===== src/rtl/fifo_wr_arbiter.sv =====
// Round-robin arbiter sharing one synchronous FIFO write port
// between several valid/ready producers, with bounded bursts.
module fifo_wr_arbiter #(
   parameter int G_WIDTH     = 8,
   parameter int G_NUM_REQ   = 4,
   parameter int G_MAX_BURST = 4,
   localparam int IDW = (G_NUM_REQ > 1) ? $clog2(G_NUM_REQ) : 1,
   localparam int CW  = $clog2(G_MAX_BURST + 1)
) (
   input  logic                         i_clk,
   input  logic                         i_rst,
   input  logic [G_NUM_REQ-1:0]         i_req_valid,
   input  logic [G_NUM_REQ*G_WIDTH-1:0] i_req_data,
   output logic [G_NUM_REQ-1:0]         o_req_ready,
   input  logic                         i_fifo_full,
   output logic                         o_fifo_wr,
   output logic [G_WIDTH-1:0]           o_fifo_data,
   output logic [G_NUM_REQ-1:0]         o_grant,
   output logic [IDW-1:0]               o_grant_id,
   output logic                         o_busy
);

   localparam logic [0:0] S_IDLE  = 1'b0;
   localparam logic [0:0] S_BURST = 1'b1;

   localparam logic [IDW:0]   NREQ     = (IDW+1)'(G_NUM_REQ);
   localparam logic [IDW-1:0] LAST_ID  = IDW'(G_NUM_REQ - 1);
   localparam logic [CW-1:0]  CNT_LAST = CW'(G_MAX_BURST - 1);

   logic [0:0]           r_state;
   logic [IDW-1:0]       r_ptr;
   logic [IDW-1:0]       r_gnt_id;
   logic [CW-1:0]        r_cnt;

   logic                 found;
   logic [IDW-1:0]       sel_id;
   logic [IDW:0]         scan_idx;
   logic [IDW-1:0]       scan_id;
   logic [IDW-1:0]       nxt_ptr;
   logic [G_NUM_REQ-1:0] gnt_oh;
   logic                 busy;
   logic                 vld_g;
   logic                 rdy_g;
   logic                 xfer;

   // Scan from r_ptr with explicit wrap so non-power-of-two counts work
   always_comb begin
      found    = 1'b0;
      sel_id   = '0;
      scan_idx = '0;
      scan_id  = '0;
      for (int i = 0; i < G_NUM_REQ; i++) begin
         scan_idx = {1'b0, r_ptr} + (IDW+1)'(i);
         if (scan_idx >= NREQ)
            scan_idx = scan_idx - NREQ;
         scan_id = scan_idx[IDW-1:0];
         if (!found && i_req_valid[scan_id]) begin
            found  = 1'b1;
            sel_id = scan_id;
         end
      end
   end

   assign busy    = (r_state == S_BURST);
   assign gnt_oh  = busy ? (G_NUM_REQ'(1) << r_gnt_id) : '0;
   assign vld_g   = i_req_valid[r_gnt_id];
   assign rdy_g   = busy && !i_fifo_full && !i_rst;
   assign xfer    = rdy_g && vld_g;
   assign nxt_ptr = (r_gnt_id == LAST_ID) ? '0 : r_gnt_id + 1'b1;

   assign o_req_ready = rdy_g ? gnt_oh : '0;
   assign o_fifo_wr   = xfer;
   assign o_fifo_data = busy ?
      i_req_data[r_gnt_id*G_WIDTH +: G_WIDTH] : '0;
   assign o_grant     = gnt_oh;
   assign o_grant_id  = r_gnt_id;
   assign o_busy      = busy;

   always_ff @(posedge i_clk) begin
      if (i_rst) begin
         r_state  <= S_IDLE;
         r_ptr    <= '0;
         r_gnt_id <= '0;
         r_cnt    <= '0;
      end else begin
         case (r_state)
            S_IDLE: begin
               if (found) begin
                  r_gnt_id <= sel_id;
                  r_cnt    <= '0;
                  r_state  <= S_BURST;
               end
            end
            S_BURST: begin
               // A stalled but still-valid requester keeps its grant
               if (xfer && r_cnt == CNT_LAST) begin
                  r_state <= S_IDLE;
                  r_ptr   <= nxt_ptr;
               end else if (xfer) begin
                  r_cnt <= r_cnt + 1'b1;
               end else if (!vld_g) begin
                  r_state <= S_IDLE;
                  r_ptr   <= nxt_ptr;
               end
            end
            default: r_state <= S_IDLE;
         endcase
      end
   end

endmodule


===== config.mk =====
export PLATFORM = ihp-sg13g2
export DESIGN_NAME = fifo_wr_arbiter
export DESIGN_NICKNAME = d
export VERILOG_FILES = /design/src/rtl/fifo_wr_arbiter.sv
export SDC_FILE = /design/constraint.sdc
export NUM_CORES = 1
export LEC_CHECK = 0
export ABC_AREA = 1
export BUFFER_PORTS_ARGS = -buffer_cell sg13g2_buf_2
export CAP_MARGIN = 30
export CELL_PAD_IN_SITES_DETAIL_PLACEMENT = 0
export CELL_PAD_IN_SITES_GLOBAL_PLACEMENT = 2
export CORE_MARGIN = 25
export CORE_UTILIZATION = 24
export CTS_CLUSTER_DIAMETER = 100
export CTS_CLUSTER_SIZE = 8
export DETAILED_ROUTE_END_ITERATION = 7
export GPL_TIMING_DRIVEN = 0
export PLACE_DENSITY = 0.88
export REMOVE_ABC_BUFFERS = 1
export SETUP_SLACK_MARGIN = 0.4
export SLEW_MARGIN = 25
export SYNTH_ARGS = -nofsm -noshare
export SYNTH_HDL_FRONTEND = slang
export SYNTH_SLANG_ARGS = --single-unit

===== constraint.sdc =====
create_clock -name i_clk -period 1.3 [get_ports i_clk]
set_input_delay 0.195 -clock i_clk [delete_from_list [all_inputs] [get_ports i_clk]]
set_output_delay 0.195 -clock i_clk [all_outputs]
set_load 0.005 [all_outputs]

===== ihp-sg13g2_excerpts/config.mk =====
# Excerpt of ihp-sg13g2/config.mk
# A value set with ?= is a default, which the design's own settings replace.
export DONT_USE_CELLS += \
sg13g2_lgcp_1 \
sg13g2_sighold \
sg13g2_slgcp_1 \
sg13g2_dfrbp_2
export CORE_MARGIN ?= 17.5
export PLACE_DENSITY ?= 0.65
export MIN_ROUTING_LAYER    ?= Metal2
export MAX_ROUTING_LAYER    ?= Metal5

===== ihp-sg13g2_excerpts/tech.lef =====
# Excerpt of ihp-sg13g2/lef/sg13g2_tech.lef
LAYER Metal2
  TYPE ROUTING ;
  DIRECTION VERTICAL ;
  PITCH 0.48 ;
  WIDTH 0.20 ;
END Metal2
LAYER Metal3
  TYPE ROUTING ;
  DIRECTION HORIZONTAL ;
  PITCH 0.42 ;
  WIDTH 0.20 ;
END Metal3
LAYER Metal4
  TYPE ROUTING ;
  DIRECTION VERTICAL ;
  PITCH 0.48 ;
  WIDTH 0.20 ;
END Metal4
LAYER Metal5
  TYPE ROUTING ;
  DIRECTION HORIZONTAL ;
  PITCH 0.42 ;
  WIDTH 0.20 ;
END Metal5
# Excerpt of ihp-sg13g2/lef/sg13g2_stdcell.lef
SITE CoreSite
  CLASS CORE ;
  SIZE 0.48 BY 3.78 ;
END CoreSite

===== ihp-sg13g2_excerpts/setRC.tcl =====
# Excerpt of ihp-sg13g2/setRC.tcl
# Resistance in kohm and capacitance in pF, per um of wire. Final timing uses extracted values instead.
set_layer_rc -layer Metal2 -resistance 2.53519E-03 -capacitance 1.69121E-04
set_layer_rc -layer Metal3 -resistance 1.54329E-03 -capacitance 1.82832E-04
set_layer_rc -layer Metal4 -resistance 6.31424E-04 -capacitance 1.66454E-04
set_layer_rc -layer Metal5 -resistance 6.84051E-04 -capacitance 8.57431E-05
set_wire_rc -signal -resistance 2.07259E-03 -capacitance 1.73072E-04
set_wire_rc -clock -resistance 2.48603E-03 -capacitance 1.44812E-04

===== ihp-sg13g2_excerpts/cells.lib =====
/* Parts of the Liberty data used for synthesis and timing (excerpt, values as in the source).
   Cells: for some kinds of gate, the type with the most total area after synthesis of run 1. It
   also covers part of the worst setup path after layout of run 1. Delay tables are given for some
   arcs of that path. Everything else is left out. */
/* ihp-sg13g2/lib/sg13g2_stdcell_typ_1p20V_25C.lib */
library (sg13g2_stdcell_typ_1p20V_25C) {
  delay_model : table_lookup;
  capacitive_load_unit (1,pf);
  leakage_power_unit : "1pW";
  time_unit : "1ns";
  voltage_unit : "1V";
  nom_temperature : 25;
  nom_voltage : 1.2;
  operating_conditions (sg13g2_stdcell_typ_1p20V_25C) {
    process : 1;
    temperature : 25;
    voltage : 1.2;
  }
  lu_table_template (TIMING_DELAY_7x7ds1) {
    variable_1 : input_net_transition;
    variable_2 : total_output_net_capacitance;
  }
  cell (sg13g2_buf_2) {
    area : 9.072;
    pin (X) {
      direction : "output";
      function : "A";
      timing () {
        related_pin : "A";
        timing_sense : positive_unate;
        timing_type : combinational;
        cell_rise (TIMING_DELAY_7x7ds1) {
          index_1 ("0.0186, 0.0966, 0.174, 0.3294, 0.6408, 1.263, 2.5074");
          index_2 ("0.001, 0.0468, 0.078, 0.1296, 0.216, 0.36, 0.6");
          values ( \
            "0.0560683, 0.126202, 0.169967, 0.241918, 0.362315, 0.562233, 0.895548", \
            "0.0935084, 0.164723, 0.20844, 0.280341, 0.400506, 0.601202, 0.934418", \
            "0.117733, 0.190429, 0.234213, 0.306203, 0.42641, 0.626761, 0.960431", \
            "0.152792, 0.229717, 0.272788, 0.344359, 0.46425, 0.664215, 0.997503", \
            "0.200937, 0.287749, 0.330368, 0.401223, 0.520785, 0.719891, 1.05289", \
            "0.26609, 0.368462, 0.411913, 0.48229, 0.601108, 0.800279, 1.13212", \
            "0.354724, 0.48041, 0.528316, 0.600564, 0.719995, 0.917843, 1.24889" \
          );
        }
      }
    }
    pin (A) {
      direction : "input";
      capacitance : 0.00261926;
    }
  }
  cell (sg13g2_dfrbpq_1) {
    area : 48.9888;
    cell_leakage_power : 510.516;
    pin (Q) {
      direction : "output";
      function : "IQ";
    }
    pin (CLK) {
      direction : "input";
      capacitance : 0.00276968;
    }
    pin (D) {
      direction : "input";
      capacitance : 0.00141962;
    }
    pin (RESET_B) {
      direction : "input";
      capacitance : 0.00508666;
    }
    ff (IQ,IQN) {
      clear : "RESET_B'";
      clocked_on : "CLK";
      next_state : "D";
    }
  }
  cell (sg13g2_dfrbpq_2) {
    area : 50.8032;
    pin (Q) {
      direction : "output";
      function : "IQ";
      timing () {
        related_pin : "CLK";
        timing_sense : non_unate;
        timing_type : rising_edge;
        cell_fall (TIMING_DELAY_7x7ds1) {
          index_1 ("0.0186, 0.0966, 0.174, 0.3294, 0.6408, 1.263, 2.5074");
          index_2 ("0.001, 0.0468, 0.078, 0.1296, 0.216, 0.36, 0.6");
          values ( \
            "0.166796, 0.229169, 0.264228, 0.321604, 0.417295, 0.576601, 0.841756", \
            "0.204373, 0.266674, 0.301771, 0.359087, 0.454836, 0.614001, 0.879566", \
            "0.229688, 0.291984, 0.327085, 0.384473, 0.480137, 0.639458, 0.904642", \
            "0.266348, 0.328652, 0.363775, 0.42114, 0.516847, 0.676008, 0.941281", \
            "0.317347, 0.379652, 0.414753, 0.472102, 0.567793, 0.727, 0.992259", \
            "0.386113, 0.448498, 0.483598, 0.540978, 0.636648, 0.795895, 1.06114", \
            "0.47277, 0.535037, 0.570129, 0.627507, 0.723248, 0.882508, 1.14765" \
          );
        }
      }
    }
    pin (CLK) {
      direction : "input";
      capacitance : 0.00277906;
    }
    pin (D) {
      direction : "input";
      capacitance : 0.00142328;
    }
    pin (RESET_B) {
      direction : "input";
      capacitance : 0.00513072;
    }
    ff (IQ,IQN) {
      clear : "RESET_B'";
      clocked_on : "CLK";
      next_state : "D";
    }
  }
  cell (sg13g2_inv_1) {
    area : 5.4432;
    cell_leakage_power : 63.0032;
    pin (Y) {
      direction : "output";
      function : "!(A)";
    }
    pin (A) {
      direction : "input";
      capacitance : 0.00286745;
    }
  }
  cell (sg13g2_nand2_1) {
    area : 7.2576;
    cell_leakage_power : 81.2456;
    pin (Y) {
      direction : "output";
      function : "!(A*B)";
    }
    pin (A) {
      direction : "input";
      capacitance : 0.00288593;
    }
    pin (B) {
      direction : "input";
      capacitance : 0.00297812;
    }
  }
  cell (sg13g2_nand2_2) {
    area : 10.8864;
    pin (Y) {
      direction : "output";
      function : "!(A*B)";
      timing () {
        related_pin : "A";
        timing_sense : negative_unate;
        timing_type : combinational;
        cell_fall (TIMING_DELAY_7x7ds1) {
          index_1 ("0.0186, 0.0966, 0.174, 0.3294, 0.6408, 1.263, 2.5074");
          index_2 ("0.001, 0.0468, 0.078, 0.1296, 0.216, 0.36, 0.6");
          values ( \
            "0.027759, 0.128487, 0.194985, 0.3049, 0.488909, 0.795165, 1.30555", \
            "0.0486642, 0.169885, 0.237191, 0.347275, 0.531201, 0.837848, 1.34838", \
            "0.0604594, 0.205843, 0.277278, 0.388975, 0.572965, 0.879277, 1.39052", \
            "0.0763355, 0.262417, 0.345925, 0.467489, 0.655471, 0.962134, 1.4726", \
            "0.099341, 0.346731, 0.452737, 0.598365, 0.809961, 1.12933, 1.64114", \
            "0.131764, 0.467953, 0.607116, 0.796369, 1.05556, 1.42464, 1.97195", \
            "0.178595, 0.631576, 0.82412, 1.07624, 1.41814, 1.88283, 2.53313" \
          );
        }
      }
    }
    pin (A) {
      direction : "input";
      capacitance : 0.00559162;
    }
    pin (B) {
      direction : "input";
      capacitance : 0.00571313;
    }
  }
  cell (sg13g2_nor2_1) {
    area : 7.2576;
    cell_leakage_power : 82.9235;
    pin (Y) {
      direction : "output";
      function : "!(A+B)";
    }
    pin (A) {
      direction : "input";
      capacitance : 0.00304068;
    }
    pin (B) {
      direction : "input";
      capacitance : 0.00291906;
    }
  }
  cell (sg13g2_o21ai_1) {
    area : 9.072;
    cell_leakage_power : 126.64;
    pin (Y) {
      direction : "output";
      function : "!((A1+A2)*B1)";
    }
    pin (A1) {
      direction : "input";
      capacitance : 0.00337155;
    }
    pin (A2) {
      direction : "input";
      capacitance : 0.0033406;
    }
    pin (B1) {
      direction : "input";
      capacitance : 0.00320963;
    }
  }
}

## The excerpt's cells in the synthesized netlist of run 1

Cells by type:

| library cell | number | area of all instances (sq um) |
|---|---|---|
| dfrbpq_1 | 8 | 391.9 |
| nand2_1 | 44 | 319.3 |
| nor2_1 | 38 | 275.8 |
| o21ai_1 | 15 | 136.1 |
| inv_1 | 24 | 130.6 |
| nand2_2 | 3 | 32.7 |
| other types (16) | 42 | 460.9 |
| all cells | 174 | 1,747.3 |

## Worst setup path after layout of run 1, arc by arc

With extracted wires. A load is pins plus wire; the timer also models wire resistance, so a delay can differ from the table's value at that load.

| launch | value |
|---|---|
| kind | register to output |
| launch clock arrival | 0.1633 ns |

Arc by arc:

| library cell | timing arc | transitions | wire delay to the input (ns) | slew at the input (ns) | fanout | output load (pF) | cell delay (ns) | output arrival (ns) |
|---|---|---|---|---|---|---|---|---|
| dfrbpq_2 | CLK->Q | rise->fall | 0.0000 | 0.0367 | 5 | 0.0329 | 0.2185 | 0.3818 |
| buf_1 | A->X | fall->fall | 0.0007 | 0.0631 | 1 | 0.0072 | 0.0868 | 0.4693 |
| nor2_2 | A->Y | fall->rise | 0.0001 | 0.0324 | 2 | 0.0160 | 0.0889 | 0.5583 |
| buf_8 | A->X | rise->rise | 0.0003 | 0.0869 | 8 | 0.0433 | 0.1056 | 0.6642 |
| nand2_2 | A->Y | rise->fall | 0.0001 | 0.0363 | 1 | 0.0039 | 0.0392 | 0.7034 |
| o21ai_1 | B1->Y | fall->rise | 0.0000 | 0.0274 | 1 | 0.0050 | 0.0431 | 0.7465 |
| a221oi_1 | C1->Y | rise->fall | 0.0000 | 0.0849 | 1 | 0.0037 | 0.0547 | 0.8013 |
| nor2_1 | A->Y | fall->rise | 0.0000 | 0.0716 | 1 | 0.0041 | 0.0770 | 0.8784 |
| buf_2 | A->X | rise->rise | 0.0000 | 0.0569 | 1 | 0.0125 | 0.0921 | 0.9706 |

| end of the path | value |
|---|---|
| arrival | 0.9708 ns |
| required time | 1.1050 ns |
| slack | 0.1342 ns |

==> impl_metrics.json, run 1 <==
{
  "min_period_ns": 1.166,
  "clock_latency_ns": 0.16,
  "synth.distinct_cells": 22,
  "drtIter0Drc": 73,
  "cp-end-kind": "primary output",
  "synth_top_area_frac": 0.2243,
  "irDropWorstVdd_v": 0.004356,
  "vias": 1398,
  "path_max_fanout": 8,
  "antenna_found_initial": 0,
  "tightest_slew_ns": 0.1421,
  "p_clk_frac": 0.089,
  "rsz0062_at_grt": "yes",
  "routed_wl_um": 6218,
  "core_um2": 7025,
  "io_pins": 59,
  "total_power_w": 0.001563,
  "clock_sinks": 8,
  "reg2reg_slack_ns": 0.16,
  "wl_metal2_um": 3162,
  "fp.dieArea_um2": 18310,
  "wl_per_cell_um": 21.89,
  "dr.pass1.iters": 4,
  "vias_per_cell": 4.923,
  "yosys_warnings": 1,
  "routed-wl-metal4_um": 73,
  "grt-ovfl-total": 0,
  "synth-seq-area-share": 0.2243,
  "hold_viol_final": 0,
  "synth-seq-cells": 8,
  "path_depth": 8,
  "finalCritPeriodShare": 0.8968,
  "cts-htree-levels": 1,
  "crit_chain": "buf_1 > nor2_2 > buf_8 > nand2_2 > o21ai_1 > a221oi_1 > nor2_1 > buf_2",
  "reg2reg_depth": 13,
  "cp-start-kind": "register",
  "stdcell_area_um2": 2956,
  "slew_headroom": 0.9433,
  "fmax_mhz": 857.8,
  "cp-endpoint": "o_fifo_data[7]",
  "crit_buf_inv": 3,
  "drv_fanout": 0,
  "portBuffers": 58,
  "first_global_vias": 1425,
  "synth_flop_cell": "dfrbpq_1",
  "row_count": 22,
  "start_util": 0.2487,
  "setup_violations": 0,
  "gr-usage-all-layers": 0.04468,
  "clk_pin_slew_ns": 0.04,
  "p_int_w": 0.0009468,
  "drc": 0,
  "swShare": 0.3942,
  "cp_top_family": "buffers and inverters",
  "comb_power_share": 0.634,
  "grt_max_degree": 9,
  "final_antenna_net_count": 0,
  "maxSlewViolCount": 0,
  "leakage_nw": 266.7,
  "syn_avg_cell_area_um2": 10.04,
  "switchingPower_w": 0.0006162,
  "hold_class": "in2reg",
  "cts.path.max_buffers": 2,
  "place_ws_ns": -0.06803,
  "maxCapViolCount": 0,
  "critical_path_required_ns": 1.11,
  "insertedDiodeCount": 0,
  "yosysTopAreaCell": "dfrbpq_1",
  "area_growth_pct": 69.16,
  "crit_slowest_cell": "dfrbpq_2",
  "synthTopCellsByArea": "dfrbpq_1 (22%), nand2_1 (18%), nor2_1 (16%)",
  "hold_buffers": 0,
  "hold_path_depth": 2,
  "crit_start": "o_grant_id[0]$_SDFFE_PP0P_",
  "r2r_end": "r_ptr[0]$_SDFFE_PP0P_",
  "crit-reg2reg-launch": "o_grant_id[0]$_SDFFE_PP0P_",
  "whs_ns": 0.2065,
  "status": "complete, no violations",
  "sequentialPowerShare": 0.277,
  "synth_cells": 174,
  "fillers": 481,
  "tap_cells": 0,
  "cts_made_buffers": 3,
  "dpl_cell_area_um2": 2330,
  "gp_congestion": 0.6072,
  "layout.nets": 325,
  "path_class": "reg2out",
  "synth.most_common_cell": "nand2_1",
  "final.setup_skew_ns": 0.003517,
  "grt_first_pass_wirelength_um": 9144,
  "dieHeight_um": 135.3,
  "root_buffer": "buf_4",
  "pwr_density_cell_nw_per_um2": 528.9,
  "cts_tree": "built",
  "post-route-util": 0.4207,
  "die_w_um": 135.3,
  "slowest_delay_ns": 0.22,
  "crit_arrival_ns": 0.97,
  "dr_wl_metal3_um": 2983,
  "layout_setup_ws_ns": 0.1342,
  "drive_above_1_share": 0.4613,
  "synth_common_cells": "nand2_1 (44), nor2_1 (38), inv_1 (24)",
  "dp_hpwl_um": 4846,
  "synth_area_um2": 1747
}
[worst reg2reg max path: stages, from the launching register on]
cell	delay, ns
dfrbpq_2	0.22
inv_4	0.04
buf_1	0.06
buf_1	0.06
buf_1	0.07
buf_1	0.07
buf_1	0.07
buf_1	0.07
buf_1	0.07
buf_1	0.06
buf_1	0.06
buf_1	0.07
nor2_2	0.04
nor3_2	0.07
[how the worst min path moves through the flow]
| stage | startpoint | end | slack [ns] |
|---|---|---|---|
| 2_1_floorplan | r_cnt[2]$_SDFFE_PP0P_ | r_cnt[2]$_SDFFE_PP0P_ | 0.25 |
| 3_3_place_gp | r_cnt[2]$_SDFFE_PP0P_ | r_cnt[2]$_SDFFE_PP0P_ | 0.26 |
| 3_5_place_dp | r_cnt[2]$_SDFFE_PP0P_ | r_cnt[2]$_SDFFE_PP0P_ | 0.27 |
| 4_1_cts | i_rst | r_ptr[0]$_SDFFE_PP0P_ | 0.21 |
| 5_1_grt | i_rst | r_ptr[0]$_SDFFE_PP0P_ | 0.21 |
| 6_report | i_rst | r_ptr[1]$_SDFFE_PP0P_ | 0.21 |
[layout make-up]
| type | count | area [um^2] | share of cell area |
|---|---|---|---|
| clock buffer | 3 | 43.55 | 0.01473 |
| tie | 8 | 58.06 | 0.01964 |
| timing repair buffer | 103 | 970.7 | 0.3284 |
| multi-input combinational | 134 | 1295 | 0.4383 |
| inverter | 28 | 188.7 | 0.06384 |
| sequential | 8 | 399.2 | 0.1351 |
[cell usage in the layout (no fill, tap or decap), drive strengths merged]
cell / n
a21oi: 7
a221oi: 8
buf: 106
dfrbpq: 8
inv: 28
nand2: 47
nand3: 5
nand3b: 1
nand4: 1
nor2: 42
nor2b: 2
nor3: 4
o21ai: 15
tiehi: 8
xnor2: 1
xor2: 1
[power groups by stage]
| stage | Clock, W | Combinational, W | Sequential (W) |
|---|---|---|---|
| floorplan | 0 | 0.000373 | 0.000429 |
| global placement | 0 | 0.000596 | 0.000446 |
| detailed placement | 0 | 0.000634 | 0.000431 |
| CTS | 0.000141 | 0.000915 | 0.000431 |
| global route | 0.000152 | 0.00110 | 0.000437 |
| finish | 0.000139 | 0.000991 | 0.000433 |
[flip-flops by register name, summed over array words and instances (netlist names)]
register	flops
o_grant_id	2
r_ptr	2
o_busy	1
r_cnt	3
[cells by family (layout without fill, tap and decap cells)]
group,count (synthesis),after routing,share of synthesized area
buffers and inverters,31,134,0.1153
xor gates and xnor gates,2,2,0.01661
AOI/OAI and AO/OA,30,30,0.1807
other,1,8,0.004154
DFF,8,8,0.2243
and+or+nand+nor,102,102,0.4590
[through the flow]
step | std cells | setup TNS [ns]
after global routing | 284 | 0
final | 284 | 0
after CTS | 278 | 0
after detailed placement | 242 | -0.2921
after floorplan | 178 | 0
after global placement | 236 | 0
[routing by layer]
layer | vias to the layer above | share of wire | track usage
Metal5 | - | 0 | 0
Metal1 | 776 | - | -
Metal3 | 16 | 0.48 | 0.07621
Metal2 | 606 | 0.51 | 0.1057
Metal4 | 0 | 0.012 | 0
[timing repair]
item / CTS / global route
endpoints found under the setup margin: 25 / 25
pin swaps: 12 / 11
gates resized for setup: 56 / 15
setup buffers: 33 / 6
Power figures use the tool's default switching activity.
==> run 2: changes to the inputs <==
--- a/config.mk
+++ b/config.mk
@@ -17,6 +17,7 @@
 export DETAILED_ROUTE_END_ITERATION = 7
 export GPL_TIMING_DRIVEN = 0
 export PLACE_DENSITY = 0.88
+export RECOVER_POWER = 25
 export REMOVE_ABC_BUFFERS = 1
 export SETUP_SLACK_MARGIN = 0.4
 export SLEW_MARGIN = 25
==> run 2 against run 1 <==
Against the previous run:
- clock skew about the same
- first-iteration DRC count decreased by 2.7%
- worst setup slack got worse by 0.0028 ns
- critical path type unchanged
- largest cell class unchanged
==> impl_metrics.json, run 2 (same netlist as run 1, synthesis figures left out) <==
{
  "gr-usage-all-layers": 0.04468,
  "clock_sinks": 8,
  "pwr_density_cell_nw_per_um2": 529.2,
  "finalCritPeriodShare": 0.8989,
  "crit-reg2reg-launch": "o_grant_id[0]$_SDFFE_PP0P_",
  "place_ws_ns": -0.06803,
  "crit_start": "o_grant_id[0]$_SDFFE_PP0P_",
  "io_pins": 59,
  "setup_violations": 0,
  "path_class": "reg2out",
  "path_max_fanout": 8,
  "final.setup_skew_ns": 0.003551,
  "layout.nets": 325,
  "hold_viol_final": 0,
  "cp-end-kind": "primary output",
  "wl_per_cell_um": 21.79,
  "multi_input_area_um2": 1295,
  "grt-ovfl-total": 0,
  "cp-endpoint": "o_fifo_data[7]",
  "grt_max_degree": 9,
  "layout_setup_ws_ns": 0.1314,
  "comb_power_share": 0.635,
  "insertedDiodeCount": 0,
  "routed_wl_um": 6188,
  "cts_tree": "built",
  "final_cell_mix": "buf_2 (60), buf_1 (36), nand2_1 (24), nand2_2 (23), nor2_1 (22)",
  "top_register": "r_cnt",
  "swShare": 0.3952,
  "leakage_nw": 266.7,
  "start_util": 0.2487,
  "p_clk_frac": 0.089,
  "irDropWorstVdd_v": 0.004354,
  "drtIter0Drc": 71,
  "tap_cells": 0,
  "die_w_um": 135.3,
  "r2r_end": "r_ptr[0]$_SDFFE_PP0P_",
  "vias": 1386,
  "wl_metal2_um": 3146,
  "dp_hpwl_um": 4846,
  "grt_first_pass_wirelength_um": 9144,
  "dieHeight_um": 135.3,
  "fin_setup_tns_ns": 0,
  "core_um2": 7025,
  "fin_cells": 284,
  "drc": 0,
  "drive_above_1_share": 0.4472,
  "maxSlewViolCount": 0,
  "dr_wl_metal3_um": 2972,
  "cts_made_buffers": 3,
  "final_antenna_net_count": 0,
  "crit_arrival_ns": 0.97,
  "cp-start-kind": "register",
  "sequentialPowerShare": 0.276,
  "reg2reg_depth": 13,
  "p_int_w": 0.0009415,
  "routed-wl-metal4_um": 69,
  "dp.cells": 242,
  "rsz0062_at_grt": "yes",
  "switchingPower_w": 0.0006155,
  "slew_headroom": 0.9402,
  "largest_reg_flops": 3,
  "vias_per_cell": 4.880,
  "root_buffer": "buf_4",
  "hold_class": "in2reg",
  "cts-htree-levels": 1,
  "maxCapViolCount": 0,
  "status": "complete, no violations",
  "regArea_um2": 395.5,
  "portBuffers": 58,
  "antenna_found_initial": 0,
  "min_period_ns": 1.169,
  "fmax_mhz": 855.8,
  "reg2reg_slack_ns": 0.15,
  "fp.dieArea_um2": 18310,
  "layout_commonest_cell": "buf_2",
  "dr.pass1.iters": 4,
  "cts.path.max_buffers": 2,
  "fillers": 485,
  "clk_pin_slew_ns": 0.04,
  "drv_fanout": 0,
  "clock_latency_ns": 0.16,
  "critical_path_required_ns": 1.11,
  "first_global_vias": 1425,
  "area_growth_pct": 68.43,
  "gp_congestion": 0.6072,
  "tightest_slew_ns": 0.1501,
  "row_count": 22
}
## run 2: changes by cell type in the layout (fill, tap and decap cells not counted)
cell	previous run	this run
buf_2	61	60
buf_1	34	36
buf_4	5	4
dfrbpq_1	4	6
dfrbpq_2	4	2
## run 2: critical path, stage by stage (launching register included)
cell and delay [ns]:
dfrbpq_2 0.22, buf_1 0.09, nor2_2 0.09, buf_8 0.11
nand2_2 0.04, o21ai_1 0.04, a221oi_1 0.05, nor2_1 0.08
buf_2 0.09
## run 2: per-stage QoR
stage	hold WS, ns	instance area (um^2)	utilization	power [W]
floorplan	0.2465	1760	-	0.0008022
global placement	0.2584	2286	0.3254	0.001041
detailed placement	0.2657	2330	0.3316	0.001065
CTS	0.2071	2845	0.4050	0.001487
global route	0.2104	2943	0.4189	0.001686
finish	0.2063	2943	0.4189	0.001557
## run 2: what timing repair did
action / 4_1_cts / 5_1_grt
pin swaps: 12 / 11
setup buffers: 33 / 6
hold buffers: 0 / 0
setup endpoints to repair: 25 / 25
gates resized for setup: 56 / 15
## run 2: worst min path at each step
stage | startpoint | to | slack, ns | cells after the start
after global routing | i_rst | r_ptr[0]$_SDFFE_PP0P_ | 0.21 | 2
after global placement | r_cnt[2]$_SDFFE_PP0P_ | r_cnt[2]$_SDFFE_PP0P_ | 0.26 | 2
final | i_rst | r_ptr[1]$_SDFFE_PP0P_ | 0.21 | 2
after CTS | i_rst | r_ptr[0]$_SDFFE_PP0P_ | 0.21 | 2
after floorplan | r_cnt[2]$_SDFFE_PP0P_ | r_cnt[2]$_SDFFE_PP0P_ | 0.25 | 2
after detailed placement | r_cnt[2]$_SDFFE_PP0P_ | r_cnt[2]$_SDFFE_PP0P_ | 0.27 | 2
## run 2: power groups by stage
stage / clock [W] / sequential [W] / combinational [W]
after global placement: 0 / 0.000446 / 0.000596
final: 0.000139 / 0.000430 / 0.000989
after detailed placement: 0 / 0.000431 / 0.000634
after global routing: 0.000152 / 0.000434 / 0.00110
after floorplan: 0 / 0.000429 / 0.000373
after CTS: 0.000141 / 0.000431 / 0.000915
## run 2: final cells by class
type | count | area share
clock buffer | 3 | 0.01480
inverter | 28 | 0.06412
multi-input combinational | 134 | 0.4402
tie | 8 | 0.01973
sequential | 8 | 0.1344
timing repair buffer | 103 | 0.3268
## run 2: routing by layer
metal,vias to the layer above,share of wire,track usage
Metal2,595,0.51,0.1057
Metal3,16,0.48,0.07621
Metal1,775,-,-
Metal4,0,0.011,0
Metal5,-,0,0
==> run 3: changes to the inputs <==
--- a/config.mk
+++ b/config.mk
@@ -10,7 +10,6 @@
 export CAP_MARGIN = 30
 export CELL_PAD_IN_SITES_DETAIL_PLACEMENT = 0
 export CELL_PAD_IN_SITES_GLOBAL_PLACEMENT = 2
-export CORE_MARGIN = 25
 export CORE_UTILIZATION = 24
 export CTS_CLUSTER_DIAMETER = 100
 export CTS_CLUSTER_SIZE = 8
==> run 3 against run 2 <==
Against the previous run:
- critical endpoint is now o_fifo_wr
- clock power decreased by 5%
- count of clock-buffer cells in the layout unchanged
- critical path depth unchanged
- routed wire length decreased by 8.8%
- worst hold slack improved by 0.013 ns
- design area increased by 2.5%
==> impl_metrics.json, run 3 (same netlist as run 1, synthesis figures left out) <==
{
  "status": "complete, no violations",
  "cts.path.max_buffers": 2,
  "sequentialPowerShare": 0.275,
  "routed_wl_um": 5642,
  "cts_made_buffers": 3,
  "root_buffer": "buf_4",
  "vias": 1389,
  "min-delay-start": "i_rst",
  "dr_wl_metal3_um": 2612,
  "leakage_nw": 266.7,
  "path_class": "reg2out",
  "cp-end-kind": "primary output",
  "tightest_slew_ns": 0.1899,
  "grt_max_degree": 9,
  "maxSlewViolCount": 0,
  "io_pins": 59,
  "gp_congestion": 0.4508,
  "dieHeight_um": 120.3,
  "dpl_cell_area_um2": 2330,
  "core_um2": 7065,
  "first_global_vias": 1347,
  "cts_tree": "built",
  "top_register": "r_cnt",
  "routed-wl-metal4_um": 24,
  "cp-start-kind": "register",
  "reg2reg_slack_ns": 0.15,
  "final_antenna_net_count": 0,
  "vias_per_cell": 4.806,
  "row_count": 22,
  "dp_hpwl_um": 4312,
  "portBuffers": 58,
  "whs_endpoint": "r_ptr[1]$_SDFFE_PP0P_",
  "slew_headroom": 0.9243,
  "fmax_mhz": 869.2,
  "clock_latency_ns": 0.16,
  "clock_sinks": 8,
  "maxCapViolCount": 0,
  "gr-usage-all-layers": 0.04830,
  "hold_class": "in2reg",
  "layout_commonest_cell": "buf_2",
  "final_cell_mix": "buf_2 (65), buf_1 (39), nor2_2 (27), nand2_2 (26), nand2_1 (21)",
  "insertedDiodeCount": 0,
  "wl_metal2_um": 3005,
  "hold_viol_final": 0,
  "rsz0062_at_grt": "yes",
  "dp.cells": 242,
  "largest_reg_flops": 3,
  "final.setup_skew_ns": 0.0009299,
  "stdcell_area_um2": 3017,
  "drc": 0,
  "drv_fanout": 0,
  "irDropWorstVdd_v": 0.004820,
  "p_int_w": 0.0009366,
  "setup_violations": 0,
  "grt_first_pass_wirelength_um": 7963,
  "hold_path_depth": 2,
  "p_clk_frac": 0.085,
  "fp.dieArea_um2": 14480,
  "dr.pass1.iters": 4,
  "layout.nets": 330,
  "drive_above_1_share": 0.5017,
  "r2r_end": "r_cnt[1]$_SDFFE_PP0P_",
  "swShare": 0.3964,
  "fin_cells": 289,
  "antenna_found_initial": 0,
  "whs_ns": 0.2195,
  "pwr_density_cell_nw_per_um2": 514.5,
  "path_max_fanout": 6,
  "comb_power_share": 0.640,
  "start_util": 0.2473,
  "crit_arrival_ns": 0.96,
  "reg2reg_depth": 10,
  "cts-htree-levels": 1,
  "drtIter0Drc": 65,
  "finalCritPeriodShare": 0.8850,
  "min_period_ns": 1.151,
  "critical_path_required_ns": 1.11,
  "tap_cells": 0,
  "clk_pin_slew_ns": 0.03,
  "area_growth_pct": 72.69,
  "die_w_um": 120.3,
  "wl_per_cell_um": 19.52,
  "switchingPower_w": 0.0006154,
  "crit-reg2reg-launch": "o_grant_id[1]$_SDFFE_PP0P_",
  "grt-ovfl-total": 0
}
==> run 3: critical path, cell delays in order (launching register included) <==
cell and delay, ns:
dfrbpq_1 0.24, buf_1 0.12, nand2_2 0.10, nor2_2 0.09
nor2_2 0.05, nand2_2 0.05, nand2_2 0.05, inv_2 0.03
buf_2 0.07
==> run 3: per-layer routing <==
metal | vias up | global-route usage | part of all wire
Metal1 | 788 | - | -
Metal2 | 595 | 0.1175 | 0.53
Metal3 | 6 | 0.07996 | 0.46
Metal4 | 0 | 0 | 0.0043
Metal5 | - | 0 | 0
==> run 3: how the worst max path moves through the flow <==
stage | slack [ns] | end | from
6_report | 0.15 | o_fifo_wr | o_grant_id[1]$_SDFFE_PP0P_
2_1_floorplan | 0.28 | r_cnt[0]$_SDFFE_PP0P_ | o_grant_id[0]$_SDFFE_PP0P_
3_5_place_dp | -0.06 | r_cnt[0]$_SDFFE_PP0P_ | o_grant_id[0]$_SDFFE_PP0P_
4_1_cts | 0.23 | o_fifo_wr | o_grant_id[0]$_SDFFE_PP0P_
5_1_grt | 0.07 | r_cnt[0]$_SDFFE_PP0P_ | o_grant_id[1]$_SDFFE_PP0P_
3_3_place_gp | 0.01 | r_cnt[1]$_SDFFE_PP0P_ | o_grant_id[0]$_SDFFE_PP0P_
==> run 3: layout make-up <==
type | count | area (um^2)
Sequential cell | 8 | 395.5
Inverter | 28 | 190.5
Timing Repair Buffer | 108 | 967.1
Fill cell | 488 | 4048
Multi-Input combinational cell | 134 | 1363
Tie cell | 8 | 58.06
Clock buffer | 3 | 43.55
==> run 3: repair_timing <==
item | 4_1_cts | 5_1_grt
endpoints found under the hold margin | 0 | 0
endpoints found under the setup margin | 25 | 25
gates resized for setup | 51 | 34
gates cloned | 0 | 0
hold buffers | 0 | 0
pin swaps | 16 | 23
setup buffers | 34 | 10
==> run 3: power by group through the flow <==
stage          registers (W)  logic [W]  clock network, W
2_1_floorplan       0.000429   0.000373                 0
3_3_place_gp        0.000445   0.000591                 0
3_5_place_dp        0.000430   0.000627                 0
4_1_cts             0.000429   0.000884          0.000135
5_1_grt             0.000430    0.00110          0.000144
6_report            0.000426   0.000994          0.000132
==> run 3: through the flow <==
step	setup TNS [ns]	worst slack, ns	power, W	utilization
after floorplan	0	0.2767	0.0008022	-
after global placement	0	0.01192	0.001036	0.3236
after detailed placement	-0.2345	-0.06454	0.001057	0.3297
after CTS	0	0.2281	0.001448	0.3991
after global routing	0	0.07172	0.001677	0.4271
final	0	0.1495	0.001552	0.4271
